==> src/rtl/csr_timer_bank.sv <==
// csr_timer_bank: multi-channel timer on the CSR side-bus.
// One shared prescaled up-counter feeds CHANNELS compare channels. Each channel
// runs one-shot or periodic and has pending and mask bits. Per-channel irq is
// pending & mask.
// Optional feature macro: CSR_TIMER_BANK_CAPTURE_EN. When it is defined, the
// block adds a `capture` input, a CAPTURE register at offset 4+2*CHANNELS and
// a capture flag in CTRL[24].
//
// Bus handshake: in cycle N, `read` qualifies `addr` and both are registered.
// In cycle N+1, `valid` claims the access when the registered address is in the
// window, and `rdata` shows the current register value (0 when valid=0).
// `modify`/`wdata` in cycle N+1 act on the registered address at the edge that
// ends N+1, so a read-modify-write never needs a second address phase.
module csr_timer_bank #(
  parameter logic [11:0] BASE_ADDR      = 12'hBC4,
  parameter int          CHANNELS       = 4,
  parameter int          WIDTH          = 32,
  parameter int          PRESCALE_WIDTH = 8
) (
  input  logic                clk,
  input  logic                rstn,
  input  logic                read,
  input  logic [2:0]          modify,
  input  logic [31:0]         wdata,
  input  logic [11:0]         addr,
`ifdef CSR_TIMER_BANK_CAPTURE_EN
  input  logic                capture,
`endif
  output logic [31:0]         rdata,
  output logic                valid,
  output logic [CHANNELS-1:0] irq,
  output logic                irq_any,
  input  logic                AVOID_WARNING
);

  // Offset of the first register after the compare/period pairs.
  localparam int NREGS = 4 + 2 * CHANNELS;
`ifdef CSR_TIMER_BANK_CAPTURE_EN
  localparam int WINDOW = NREGS + 1;
`else
  localparam int WINDOW = NREGS;
`endif

  // Access latch
  logic        read_q;
  logic [11:0] addr_q;

  // Timer state
  logic [WIDTH-1:0]          count_q, count_d;
  logic [PRESCALE_WIDTH-1:0] presc_q, presc_d;
  logic [PRESCALE_WIDTH-1:0] div_q, div_d;
  logic [CHANNELS-1:0]       en_q, en_d;
  logic [CHANNELS-1:0]       per_q, per_d;
  logic [CHANNELS-1:0]       mask_q, mask_d;
  logic [CHANNELS-1:0]       pend_q, pend_d;
  logic [WIDTH-1:0]          cmp_q [CHANNELS];
  logic [WIDTH-1:0]          cmp_d [CHANNELS];
  logic [WIDTH-1:0]          prd_q [CHANNELS];
  logic [WIDTH-1:0]          prd_d [CHANNELS];

  // Decode and write path
  logic [11:0]         off;
  logic                in_win;
  logic [31:0]         reg_val;
  logic [31:0]         new_val;
  logic                wr_any;
  logic                wr_count;
  logic                wr_presc;
  logic                wr_ctrl;
  logic                wr_pend;
  logic [CHANNELS-1:0] wr_cmp;
  logic [CHANNELS-1:0] wr_prd;

  // Timer events
  logic                tick;
  logic [WIDTH-1:0]    count_inc;
  logic [CHANNELS-1:0] match;

`ifdef CSR_TIMER_BANK_CAPTURE_EN
  logic             cap_s1_q;
  logic             cap_s2_q;
  logic             cap_s3_q;
  logic             cap_rise;
  logic             capf_q, capf_d;
  logic [WIDTH-1:0] capture_q, capture_d;
`endif

  assign off    = addr_q - BASE_ADDR;
  assign in_win = (off < 12'(WINDOW));
  assign valid  = read_q & in_win;
  assign rdata  = valid ? reg_val : 32'd0;

  assign irq     = pend_q & mask_q;
  assign irq_any = |irq;

  // Register the address phase of every access; modify follows one cycle later.
  always_ff @(posedge clk or negedge rstn) begin
    if (!rstn) begin
      read_q <= 1'b0;
      addr_q <= 12'd0;
    end else begin
      read_q <= read;
      addr_q <= addr;
    end
  end

  // Read mux: value of the register selected by the latched address.
  always_comb begin
    reg_val = 32'd0;
    case (off)
      12'd0: reg_val[WIDTH-1:0] = count_q;
      12'd1: reg_val[PRESCALE_WIDTH-1:0] = presc_q;
      12'd2: begin
        reg_val[CHANNELS-1:0]    = en_q;
        reg_val[8 +: CHANNELS]   = per_q;
        reg_val[16 +: CHANNELS]  = mask_q;
`ifdef CSR_TIMER_BANK_CAPTURE_EN
        reg_val[24]              = capf_q;
`endif
      end
      12'd3: reg_val[CHANNELS-1:0] = pend_q;
      default: begin
        for (int k = 0; k < CHANNELS; k++) begin
          if (off == 12'(4 + 2 * k)) reg_val[WIDTH-1:0] = cmp_q[k];
          if (off == 12'(5 + 2 * k)) reg_val[WIDTH-1:0] = prd_q[k];
        end
`ifdef CSR_TIMER_BANK_CAPTURE_EN
        if (off == 12'(NREGS)) reg_val[WIDTH-1:0] = capture_q;
`endif
      end
    endcase
  end

  // Modify arithmetic on the selected register, then per-register write strobes.
  always_comb begin
    new_val = reg_val;
    case (modify)
      3'd1:    new_val = wdata;
      3'd2:    new_val = reg_val | wdata;
      3'd3:    new_val = reg_val & ~wdata;
      default: new_val = reg_val;
    endcase
    wr_any   = in_win & ((modify == 3'd1) | (modify == 3'd2) | (modify == 3'd3));
    wr_count = wr_any & (off == 12'd0);
    wr_presc = wr_any & (off == 12'd1);
    wr_ctrl  = wr_any & (off == 12'd2);
    wr_pend  = wr_any & (off == 12'd3);
    wr_cmp   = '0;
    wr_prd   = '0;
    for (int k = 0; k < CHANNELS; k++) begin
      wr_cmp[k] = wr_any & (off == 12'(4 + 2 * k));
      wr_prd[k] = wr_any & (off == 12'(5 + 2 * k));
    end
  end

  // Prescaler and counter: tick when the divider reaches zero; a COUNT write
  // beats the tick, and a PRESCALE write restarts the divide period.
  always_comb begin
    tick      = (div_q == '0);
    count_inc = count_q + WIDTH'(1);
    presc_d   = wr_presc ? new_val[PRESCALE_WIDTH-1:0] : presc_q;
    if (wr_presc)  div_d = new_val[PRESCALE_WIDTH-1:0];
    else if (tick) div_d = presc_q;
    else           div_d = div_q - PRESCALE_WIDTH'(1);
    if (wr_count)  count_d = new_val[WIDTH-1:0];
    else if (tick) count_d = count_inc;
    else           count_d = count_q;
  end

  // Channel match fires in the cycle COUNT steps onto COMPARE; no match when
  // software overwrites COUNT in the same cycle.
  always_comb begin
    match = '0;
    for (int k = 0; k < CHANNELS; k++) begin
      match[k] = tick & ~wr_count & en_q[k] & (count_inc == cmp_q[k]);
    end
  end

  // Channel next state: software compare writes beat the periodic reload,
  // hardware pending set beats a software clear, one-shot match disarms.
  always_comb begin
    for (int k = 0; k < CHANNELS; k++) begin
      cmp_d[k] = cmp_q[k];
      prd_d[k] = prd_q[k];
      if (wr_cmp[k])                cmp_d[k] = new_val[WIDTH-1:0];
      else if (match[k] & per_q[k]) cmp_d[k] = cmp_q[k] + prd_q[k];
      if (wr_prd[k])                prd_d[k] = new_val[WIDTH-1:0];
    end
    if (wr_ctrl) begin
      en_d   = new_val[CHANNELS-1:0];
      per_d  = new_val[8 +: CHANNELS];
      mask_d = new_val[16 +: CHANNELS];
    end else begin
      en_d   = en_q & ~(match & ~per_q);
      per_d  = per_q;
      mask_d = mask_q;
    end
    pend_d = (wr_pend ? new_val[CHANNELS-1:0] : pend_q) | match;
  end

  // Counter, prescaler and control flops.
  always_ff @(posedge clk or negedge rstn) begin
    if (!rstn) begin
      count_q <= '0;
      presc_q <= '0;
      div_q   <= '0;
      en_q    <= '0;
      per_q   <= '0;
      mask_q  <= '0;
      pend_q  <= '0;
    end else begin
      count_q <= count_d;
      presc_q <= presc_d;
      div_q   <= div_d;
      en_q    <= en_d;
      per_q   <= per_d;
      mask_q  <= mask_d;
      pend_q  <= pend_d;
    end
  end

  // Per-channel compare and period flops.
  always_ff @(posedge clk or negedge rstn) begin
    if (!rstn) begin
      for (int k = 0; k < CHANNELS; k++) begin
        cmp_q[k] <= '0;
        prd_q[k] <= '0;
      end
    end else begin
      for (int k = 0; k < CHANNELS; k++) begin
        cmp_q[k] <= cmp_d[k];
        prd_q[k] <= prd_d[k];
      end
    end
  end

`ifdef CSR_TIMER_BANK_CAPTURE_EN
  // Capture next state: rising edge of the synchronised pin snapshots COUNT;
  // the hardware flag set beats a software clear of CTRL[24].
  always_comb begin
    cap_rise  = cap_s2_q & ~cap_s3_q;
    capture_d = cap_rise ? count_q : capture_q;
    capf_d    = (wr_ctrl ? new_val[24] : capf_q) | cap_rise;
  end

  // Two-flop synchroniser, edge flop, and capture register.
  always_ff @(posedge clk or negedge rstn) begin
    if (!rstn) begin
      cap_s1_q  <= 1'b0;
      cap_s2_q  <= 1'b0;
      cap_s3_q  <= 1'b0;
      capf_q    <= 1'b0;
      capture_q <= '0;
    end else begin
      cap_s1_q  <= capture;
      cap_s2_q  <= cap_s1_q;
      cap_s3_q  <= cap_s2_q;
      capf_q    <= capf_d;
      capture_q <= capture_d;
    end
  end
`endif

  // Bits of the write path that are narrower registers do not consume.
  logic unused_ok;
  assign unused_ok = ^{AVOID_WARNING, wdata, new_val};

endmodule
==> config.mk <==
export PLATFORM = ihp-sg13g2
export DESIGN_NAME = csr_timer_bank
export DESIGN_NICKNAME = d
export VERILOG_FILES = /design/src/rtl/csr_timer_bank.sv
export SDC_FILE = /design/constraint.sdc
export NUM_CORES = 1
export LEC_CHECK = 0
export ABC_CLOCK_PERIOD_IN_PS = 9400
export BUFFER_PORTS_ARGS = -buffer_cell sg13g2_buf_2
export CAP_MARGIN = 20
export CORE_MARGIN = 17
export CORE_UTILIZATION = 35
export CTS_CLUSTER_SIZE = 7
export DETAILED_ROUTE_END_ITERATION = 10
export PLACE_DENSITY = 0.55
export REMOVE_ABC_BUFFERS = 1
export SLEW_MARGIN = 30
export SYNTH_ARGS = -nofsm -noshare
export SYNTH_HDL_FRONTEND = slang
export SYNTH_SLANG_ARGS = --single-unit
==> constraint.sdc <==
create_clock -name clk -period 9.4 [get_ports clk]
set_input_delay 0.94 -clock clk [delete_from_list [all_inputs] [get_ports clk]]
set_output_delay 0.94 -clock clk [all_outputs]
set_load 0.02 [all_outputs]
==> results of run 1 <==
==> layout make-up <==
type / instances / area [sq um] / share of cell area (%)
Clock buffer: 58 / 2609 / 5.241
Inverter: 111 / 604.2 / 1.214
Multi-Input combinational cell: 2737 / 27310 / 54.87
Sequential cell: 333 / 16310 / 32.77
Timing Repair Buffer: 383 / 2938 / 5.901
==> metrics by stage <==
step	total power, mW	std cells	setup WS (ns)	util (%)	hold WS, ns
floorplan	1.959	3181	4.320	-	0.2719
detailed placement	2.016	3564	3.822	34.63	0.3064
global placement	2.016	3564	3.832	34.63	0.3084
finish	3.371	3622	3.893	36.54	0.3217
global route	3.435	3622	3.316	36.54	0.3441
CTS	3.372	3622	3.830	36.54	0.3161
==> registers in the layout, summed over array words and instances, names as in the netlist, 4 cells and up <==
signal / count
addr_q: 12
cmp_q: 128
count_q: 32
div_q: 8
en_q: 4
mask_q: 4
pend_q: 4
per_q: 4
prd_q: 128
presc_q: 8
==> report_power, final <==
part	internal [mW]	total, mW	switching [mW]
logic	0.0263	0.0887	0.0620
registers	1.91	1.91	0.00517
clock network	0.889	1.37	0.476
total	2.82	3.37	0.543
==> cell families (layout without fill, tap and decap cells) <==
logic type / count (synthesis) / in the layout / synth area share, %
AND/OR/NAND/NOR: 1437 / 1437 / 25.25
multiplexers: 47 / 47 / 1.759
XOR/XNOR: 383 / 383 / 11.47
buffers and inverters: 646 / 552 / 10.01
AO/OA/AOI/OAI: 870 / 870 / 17.86
flip-flops: 333 / 333 / 33.65
==> layout by cell type, fill, tap and decap left out <==
master and count:
nor2_1 493, a21oi_1 385, dfrbpq_1 333, buf_1 296, nand2_1 274, o21ai_1 230
xnor2_1 224, xor2_1 159, a22oi_1 150, inv_1 111, nand3_1 109, nand2b_1 108
buf_2 87, and2_1 78, nor3_1 72, nand4_1 64, buf_16 57, a221oi_1 56
nor2b_1 49, or2_1 48, mux2_1 47, nor4_1 46, a21o_1 41, and3_1 21
nor2_2 15, or3_1 14, and4_1 14, nand3b_1 14, or4_1 12, a21oi_2 8
nor4_2 3, nand2_2 2, nor3_2 1, buf_8 1
==> layer usage <==
layer | vias to the layer above | GRT usage, %
Metal1 | 12460 | -
Metal2 | 11720 | 23.63
Metal3 | 681 | 16.87
Metal4 | 17 | 0.2480
Metal5 | - | 0
==> path summary, 6_finish.rpt <==
check / start / end / slack, ns / cells past startpoint
min in group asynchronous: rstn / prd_q[127]$_DFFE_PN0P_ / 0.91 / 1
max: count_q[2]$_DFFE_PN0P_ / cmp_q[7]$_DFFE_PN0P_ / 3.89 / 18
max reg2reg: count_q[2]$_DFFE_PN0P_ / cmp_q[7]$_DFFE_PN0P_ / 3.89 / 18
min: prd_q[84]$_DFFE_PN0P_ / prd_q[84]$_DFFE_PN0P_ / 0.32 / 2
min reg2reg: prd_q[84]$_DFFE_PN0P_ / prd_q[84]$_DFFE_PN0P_ / 0.32 / 2
max in group asynchronous: rstn / cmp_q[107]$_DFFE_PN0P_ / 7.00 / 7
==> critical path, cell delays in order (launching register included) <==
cell and delay [ns]:
dfrbpq_1 0.28, and4_1 0.29, nand4_1 0.36, or4_1 0.41, nor4_2 0.32, nand4_1 0.46
nor2_2 0.17, and4_1 0.28, nand3_1 0.28, or2_1 0.17, o21ai_1 0.09, a22oi_1 0.17
nor4_1 1.13, buf_1 0.32, buf_1 0.28, nand3b_1 0.15, xnor2_1 0.09, nand2_1 0.07
o21ai_1 0.04
==> qor.txt, run 1 <==
First-pass DRT Iterations: 5
Cell Pwr Density: 67.72 nW/um^2
Wire length on Metal2: 63560 microns
Cell taking the most area after synthesis: dfrbpq_1
Synth Warn #: 1
Min Tclk post-route: 5.507 ns
Top_reg_cell synth: dfrbpq_1
Seq/Total Area, Yosys: 33.65%
CTS Sinks: 333
Port buffer count: 87
Worst Tran Pin Value: 1.405 ns
Row cnt: 97
Worst VDD drop: 7.794 mV
Crit Path Class: reg -> reg
Synth cell types: 35
Synth cell count leaders: 493 x nor2_1, 460 x buf_1, 385 x a21oi_1, 333 x dfrbpq_1, 274 x nand2_1
First-pass GRT wire length: 188800 microns
Fillers: 8914
Initial antenna violation count: 1
Leakage: 5593 nW
Die X: 406.2 microns
Seq cells post-synth: 333
Ratio of cells with drive above 1 in the final layout: 4.804%
DRT Wirelength: 130200 microns
Synth top area cells: dfrbpq_1 34%, nor2_1 7.4%, a21oi_1 7.2%
H-tree Lvls: 3
Residual DRC: 0
Number of nets still failing antenna checks after routing: 0
Setup bufs post-CTS: 0
Grt ovf: 0
CP Launch Type: flip-flop
WP data arrival: 5.67 ns
Post-Synthesis Cells: 3716
Design Area, Final: 49780 sq um
N_diodes: 0
Placed cell area: 47170 sq um
Final setup TNS: 0 ns
Top sig layer: Metal5
Vias in the first global route: 24020
CTS tree: done
Tcrit/Tclk final: 58.59%
Max Slew Vio Count: 0
Fmax: 0.1816 GHz
CTS Buf Count: 57
Hpwl dp: 105600 microns
Final Setup Violations: 0
WL/cell: 35.94 microns
Top-count cell post-synth: nor2_1
Yosys top cell area share: 33.65%
Via-per-instance ratio: 6.868
Post-CTS Hold Buffers: 0
Worst skew pair latency: 0.30 ns
Initial Util: 35.59%
Iteration-0 DRC Markers: 1661
Core area: 136200 sq um
Mapped Area: 48480 sq um
Die area: 165000 sq um
Critical-path maximum fanout: 8
Syn_area_per_cell: 13.05 sq um
GP Congestion: 0.4816
Worst hold path type: reg -> reg
Nets: 3674
Total GRT Usage: 10.03%
Status: complete, no violations
Routed via count: 24880
CTS resizes: 0
Max-Cap Viols: 0
IO Count: 89
Metal3 wire length: 60810 microns
Clock buffer depth: 3
Pins over their fanout limit: 0
CP Capture Type: flip-flop
Die Height: 406.2 microns
Largest net degree at the start of global routing: 9
WP data required: 9.56 ns
Area Overhead vs Synth: 2.680%
WL Metal4: 5661 microns
Tap Count: 0
RSZ-0062 raised after global routing: no
Max transition margin: 43.95%
Root Buffer: buf_16
Final hold viol count: 0
Clock-pin slew on the worst setup and hold paths: 0.03 ns
Worst Skew: 0.009998 ns
Power figures use the tool's default switching activity.
==> inputs of run 2 (changes only) <==
--- a/config.mk
+++ b/config.mk
@@ -5,7 +5,7 @@
 export SDC_FILE = /design/constraint.sdc
 export NUM_CORES = 1
 export LEC_CHECK = 0
-export ABC_CLOCK_PERIOD_IN_PS = 9400
+export ABC_CLOCK_PERIOD_IN_PS = 5100
 export BUFFER_PORTS_ARGS = -buffer_cell sg13g2_buf_2
 export CAP_MARGIN = 20
 export CORE_MARGIN = 17
==> constraint.sdc (replaced) <==
create_clock -name clk -period 5.1 [get_ports clk]
set_input_delay 0.51 -clock clk [delete_from_list [all_inputs] [get_ports clk]]
set_output_delay 0.51 -clock clk [all_outputs]
set_load 0.02 [all_outputs]
==> qor.txt, run 2 (synthesis results as in run 1) <==
Max Slew Vio Count: 0 (unchanged)
Status: complete, no violations
Crit Path Class: reg -> reg
Die area: 165000 sq um (unchanged)
WP data arrival: 4.74 ns (-0.93 ns)
N_diodes: 0 (unchanged)
Via-per-instance ratio: 6.923 (+0.80%)
Residual DRC: 0 (unchanged)
Worst Tran Pin Value: 0.9561 ns (-0.4492 ns)
Design Area, Final: 50020 sq um (+0.49%)
Initial antenna violation count: 1 (unchanged)
Hold path endpoint: addr_q[9]$_DFF_PN0_
Final setup TNS: 0 ns (unchanged)
IO Count: 89 (unchanged)
CTS resizes: 0 (unchanged)
CTS Sinks: 333 (unchanged)
Initial Util: 35.59% (unchanged)
Metal3 wire length: 64150 microns (+5.5%)
Fmax: 0.2183 GHz (+20%)
R2R Path End: cmp_q[94]$_DFFE_PN0P_
Total GRT Usage: 10.36% (+0.33 points)
Reg2Reg Setup Slack: 0.52 ns (-3.37 ns)
WL Metal4: 5725 microns (+1.1%)
First-pass DRT Iterations: 5 (unchanged)
CTS Buf Count: 57 (unchanged)
DRT Wirelength: 135100 microns (+3.7%)
Ratio of cells with drive above 1 in the final layout: 5.265% (+0.46 points)
Number of nets still failing antenna checks after routing: 0 (unchanged)
WL/cell: 37.03 microns (+3.0%)
Most frequent cells in the layout: 493 x nor2_1, 385 x a21oi_1, 333 x dfrbpq_1, 303 x buf_1, 274 x nand2_1
Leakage: 5590 nW (about the same)
Utilization after layout: 36.72% (+0.18 points)
Placed cell area: 47410 sq um (+0.52%)
Tcrit/Tclk final: 89.81% (+31 points)
Largest net degree at the start of global routing: 9 (unchanged)
Die X: 406.2 microns (unchanged)
Pins over their fanout limit: 0 (unchanged)
Top sig layer: Metal5
Iteration-0 DRC Markers: 1829 (+10%)
Grt ovf: 0 (unchanged)
R2R depth: 21 (+3)
Post-CTS Hold Buffers: 0 (unchanged)
Min Tclk post-route: 4.580 ns (-0.9269 ns)
Die Height: 406.2 microns (unchanged)
Crit path from: count_q[2]$_DFFE_PN0P_
Hold path cells: 1 (-1)
Final Setup Violations: 0 (unchanged)
GP Congestion: 0.5104 (+6.0%)
CP Launch Type: flip-flop
Setup bufs post-CTS: 0 (unchanged)
Max-Cap Viols: 0 (unchanged)
Routed via count: 25250 (+1.5%)
Worst skew pair latency: 0.30 ns (about the same)
Max transition margin: 61.87% (+18 points)
WP data required: 5.26 ns (-4.30 ns)
Wire length on Metal2: 64820 microns (+2.0%)
Final hold viol count: 0 (unchanged)
Nets: 3699 (+0.68%)
Core area: 136200 sq um (unchanged)
CP Capture Type: flip-flop
Worst Skew: 0.008543 ns (-0.001455 ns)
Area Overhead vs Synth: 3.185%
Hpwl dp: 108500 microns (+2.7%)
Most common cell after layout, fill and taps aside: nor2_1
Critical-path maximum fanout: 8 (unchanged)
H-tree Lvls: 3 (unchanged)
FF-to-FF Start: count_q[2]$_DFFE_PN0P_
Largest registers: cmp_q (128), prd_q (128), count_q (32)
HP Start: addr[9]
CTS tree: done
Clock buffer depth: 3 (unchanged)
Cell Pwr Density: 124.6 nW/um^2 (+84%)
Clock-pin slew on the worst setup and hold paths: 0.02 ns (about the same)
Worst hold path type: in -> reg
Port buffer count: 87 (unchanged)
Tap Count: 0 (unchanged)
First-pass GRT wire length: 193300 microns (+2.4%)
Root Buffer: buf_16
Row cnt: 97 (unchanged)
Worst VDD drop: 3.125 mV (-60%)
RSZ-0062 raised after global routing: no
Vias in the first global route: 24400 (+1.6%)
==> run 2: final cells by class <==
type                       count  area [sq um]
sequential                   333         16310
multi-input combinational   2737         27310
timing repair buffer         408          3182
clock buffer                  58          2609
inverter                     111         604.2
fill                        8854         86200
==> run 2: report_power, final <==
part / internal [mW] / switching [mW]
Combinational: 0.0499 / 0.118
Sequential: 3.51 / 0.00925
Clock: 1.64 / 0.895
==> run 2: critical path: stages (launching register included) <==
cell      delay [ns]
dfrbpq_1        0.28
and4_1          0.29
nand4_1         0.33
or4_1           0.39
nor4_2          0.32
nand4_1         0.16
buf_1           0.18
nor2_2          0.11
and4_1          0.26
nand3_1         0.32
buf_1           0.20
nand2b_1        0.11
o21ai_1         0.09
a22oi_1         0.17
nor4_2          0.20
nand2_2         0.33
buf_1           0.23
nor3_1          0.11
o21ai_1         0.09
nand3_1         0.06
mux2_1          0.16
o21ai_1         0.03
==> run 2: worst max-delay path by stage <==
| stage | to | slack, ns | depth (start not counted) |
|---|---|---|---|
| after CTS | cmp_q[94]$_DFFE_PN0P_ | 0.55 | 21 |
| after detailed placement | cmp_q[94]$_DFFE_PN0P_ | 0.57 | 21 |
| after floorplan | cmp_q[30]$_DFFE_PN0P_ | 0.02 | 17 |
| after global routing | cmp_q[94]$_DFFE_PN0P_ | 0.11 | 21 |
| final | cmp_q[94]$_DFFE_PN0P_ | 0.52 | 21 |
| after global placement | cmp_q[94]$_DFFE_PN0P_ | 0.57 | 21 |
==> run 2: per-stage QoR <==
stage                     hold slack [ns]  worst slack [ns]  std cells  power [mW]
after global routing               0.2351            0.1143       3647       6.345
after CTS                          0.2365            0.5500       3647       6.227
after global placement             0.3068            0.5747       3589       3.720
after detailed placement           0.3072            0.5687       3589       3.721
after floorplan                    0.2719           0.01983       3181       3.611
final                              0.3036            0.5199       3647       6.232
==> run 2: metal layers <==
| metal | track usage, % | vias to the layer above |
|---|---|---|
| Metal3 | 17.90 | 717 |
| Metal5 | 0.06366 | - |
| Metal1 | - | 12490 |
| Metal2 | 23.76 | 12020 |
| Metal4 | 0.2429 | 20 |
==> inputs of run 3 (changes only) <==
==> constraint.sdc (replaced) <==
create_clock -name clk -period 5.1 [get_ports clk]
set_input_delay 1.02 -clock clk [delete_from_list [all_inputs] [get_ports clk]]
set_output_delay 1.02 -clock clk [all_outputs]
set_load 0.02 [all_outputs]
==> qor.txt, run 3 (synthesis results as in run 1) <==
Status: complete, no violations
Grt ovf: 0 (unchanged)
Buf/Inv on CP: 5 (+2)
Crit Path Class: reg -> reg
Routed via count: 25070 (-0.71%)
Min Tclk post-route: 4.559 ns (-0.02067 ns)
Hold slack: 0.3229 ns (+0.01926 ns)
Worst Skew: 0.009197 ns (+0.0006537 ns)
Final setup TNS: 0 ns (unchanged)
CTS tree: done
Most frequent cells in the layout: 493 x nor2_1, 385 x a21oi_1, 333 x dfrbpq_1, 296 x buf_1, 274 x nand2_1
Fmax: 0.2193 GHz (+0.45%)
Crit-path max cell delay: 0.42 ns (+0.03 ns)
Post-CTS Hold Buffers: 0 (unchanged)
RSZ-0062 raised after global routing: no
Cell Pwr Density: 124.4 nW/um^2 (-0.13%)
CP Launch Type: flip-flop
Clock-pin slew on the worst setup and hold paths: 0.03 ns (about the same)
Iteration-0 DRC Markers: 1466 (-20%)
WL/cell: 36.41 microns (-1.7%)
Max-Cap Viols: 0 (unchanged)
Core area: 136200 sq um (unchanged)
GP Congestion: 0.4903 (-3.9%)
WP data required: 5.26 ns (about the same)
IO Count: 89 (unchanged)
Die X: 406.2 microns (unchanged)
Area Overhead vs Synth: 3.162% (about the same)
Worst skew pair latency: 0.29 ns (about the same)
DRT Wirelength: 132700 microns (-1.7%)
First-pass GRT wire length: 190800 microns (-1.3%)
Clock buffer depth: 3 (unchanged)
Most common cell after layout, fill and taps aside: nor2_1
Hpwl dp: 107300 microns (-1.1%)
CTS Buf Count: 57 (unchanged)
CTS resizes: 0 (unchanged)
CTS Sinks: 333 (unchanged)
Final hold viol count: 0 (unchanged)
Final Setup Violations: 0 (unchanged)
WP data arrival: 4.72 ns (-0.02 ns)
N_diodes: 0 (unchanged)
Port buffer count: 87 (unchanged)
Initial Util: 35.59% (unchanged)
Tap Count: 0 (unchanged)
Leakage: 5579 nW (-0.21%)
Cell family with most CP delay: simple AND/OR/NAND/NOR gates
Setup bufs post-CTS: 0 (unchanged)
Initial antenna violation count: 2 (+1)
Root Buffer: buf_16
Die area: 165000 sq um (unchanged)
Worst Tran Pin Value: 0.8659 ns (-0.09025 ns)
Via-per-instance ratio: 6.877 (-0.65%)
Worst VDD drop: 3.511 mV (+12%)
Row cnt: 97 (unchanged)
Fillers: 8891 (+0.42%)
Ratio of cells with drive above 1 in the final layout: 5.405% (+0.14 points)
Number of nets still failing antenna checks after routing: 0 (unchanged)
H-tree Lvls: 3 (unchanged)
Final worst slack: 0.5405 ns (+0.02067 ns)
Worst hold path type: reg -> reg
Vias in the first global route: 24150 (-1.0%)
Max Slew Vio Count: 0 (unchanged)
Tcrit/Tclk final: 89.40% (-0.41 points)
Pins over their fanout limit: 0 (unchanged)
Nets: 3697 (-0.054%)
Critical-path maximum fanout: 8 (unchanged)
CP Cell Sequence: and4_1 -> nand4_1 -> or4_1 -> nor4_2 -> nand4_1 -> buf_1 -> nor2_2 -> and4_1 -> nand3_1 -> buf_1 -> nor4_1 -> a21o_1 -> nand4_1 -> buf_2 -> buf_1 -> buf_1 -> nor2_1 -> xor2_1 -> nor2_1 -> a21oi_1
CP most frequent cell: buf_1
Largest registers: cmp_q (128), prd_q (128), count_q (32)
Placement Setup Slack: 0.6582 ns (+0.08952 ns)
Slowest-stage cell, CP: or4_1
CP Capture Type: flip-flop
Largest net degree at the start of global routing: 9 (unchanged)
First-pass DRT Iterations: 6 (+1)
Residual DRC: 0 (unchanged)
Total GRT Usage: 10.19% (-0.18 points)
Die Height: 406.2 microns (unchanged)
Max transition margin: 65.47% (+3.6 points)
## run 3: cell types whose count changed in the layout (fill, tap and decap cells not counted), sizes merged
cell  before  now
buf      466  464
## run 3: final timing paths
check / from / end / slack (ns) / cells after the start
max: count_q[2]$_DFFE_PN0P_ / cmp_q[61]$_DFFE_PN0P_ / 0.54 / 20
min: prd_q[84]$_DFFE_PN0P_ / prd_q[84]$_DFFE_PN0P_ / 0.32 / 2
max reg2reg: count_q[2]$_DFFE_PN0P_ / cmp_q[61]$_DFFE_PN0P_ / 0.54 / 20
min reg2reg: prd_q[84]$_DFFE_PN0P_ / prd_q[84]$_DFFE_PN0P_ / 0.32 / 2
max in group asynchronous: rstn / cmp_q[112]$_DFFE_PN0P_ / 2.68 / 6
min in group asynchronous: rstn / prd_q[30]$_DFFE_PN0P_ / 1.18 / 2
## run 3: layout make-up
class / count / area, sq um / area share [%]
Sequential cell: 333 / 16310 / 32.62
Inverter: 111 / 604.2 / 1.208
Timing Repair Buffer: 406 / 3172 / 6.342
Clock buffer: 58 / 2609 / 5.217
Multi-Input combinational cell: 2737 / 27310 / 54.61
## run 3: layer usage
layer / wire length [microns] / track usage [%] / up-vias
Metal3: 62510 / 17.39 / 739
Metal4: 6232 / 0.2454 / 20
Metal2: 63760 / 23.64 / 11830
Metal5: 223 / 0.03696 / -
Metal1: - / - / 12480
## run 3: through the flow
step | instances | area, sq um | utilization (%) | power (mW)
after global routing | 3645 | 50010 | 36.71 | 6.344
after floorplan | 3181 | 44230 | - | 3.611
after detailed placement | 3587 | 47400 | 34.80 | 3.718
after global placement | 3587 | 47400 | 34.80 | 3.718
final | 3645 | 50010 | 36.71 | 6.222
after CTS | 3645 | 50010 | 36.71 | 6.221
## run 3: worst register-to-register path, stage by stage, from the launching register on
cell and delay (ns):
dfrbpq_1 0.27, and4_1 0.29, nand4_1 0.36, or4_1 0.42
nor4_2 0.35, nand4_1 0.17, buf_1 0.17, nor2_2 0.11
and4_1 0.28, nand3_1 0.34, buf_1 0.20, nor4_1 0.14
a21o_1 0.15, nand4_1 0.16, buf_2 0.21, buf_1 0.26
buf_1 0.20, nor2_1 0.10, xor2_1 0.11, nor2_1 0.05
a21oi_1 0.07
## run 3: report_power, final
part	total [mW]	internal (mW)	switching (mW)
combinational	0.165	0.0494	0.115
clock	2.53	1.64	0.889
sequential	3.52	3.51	0.00906
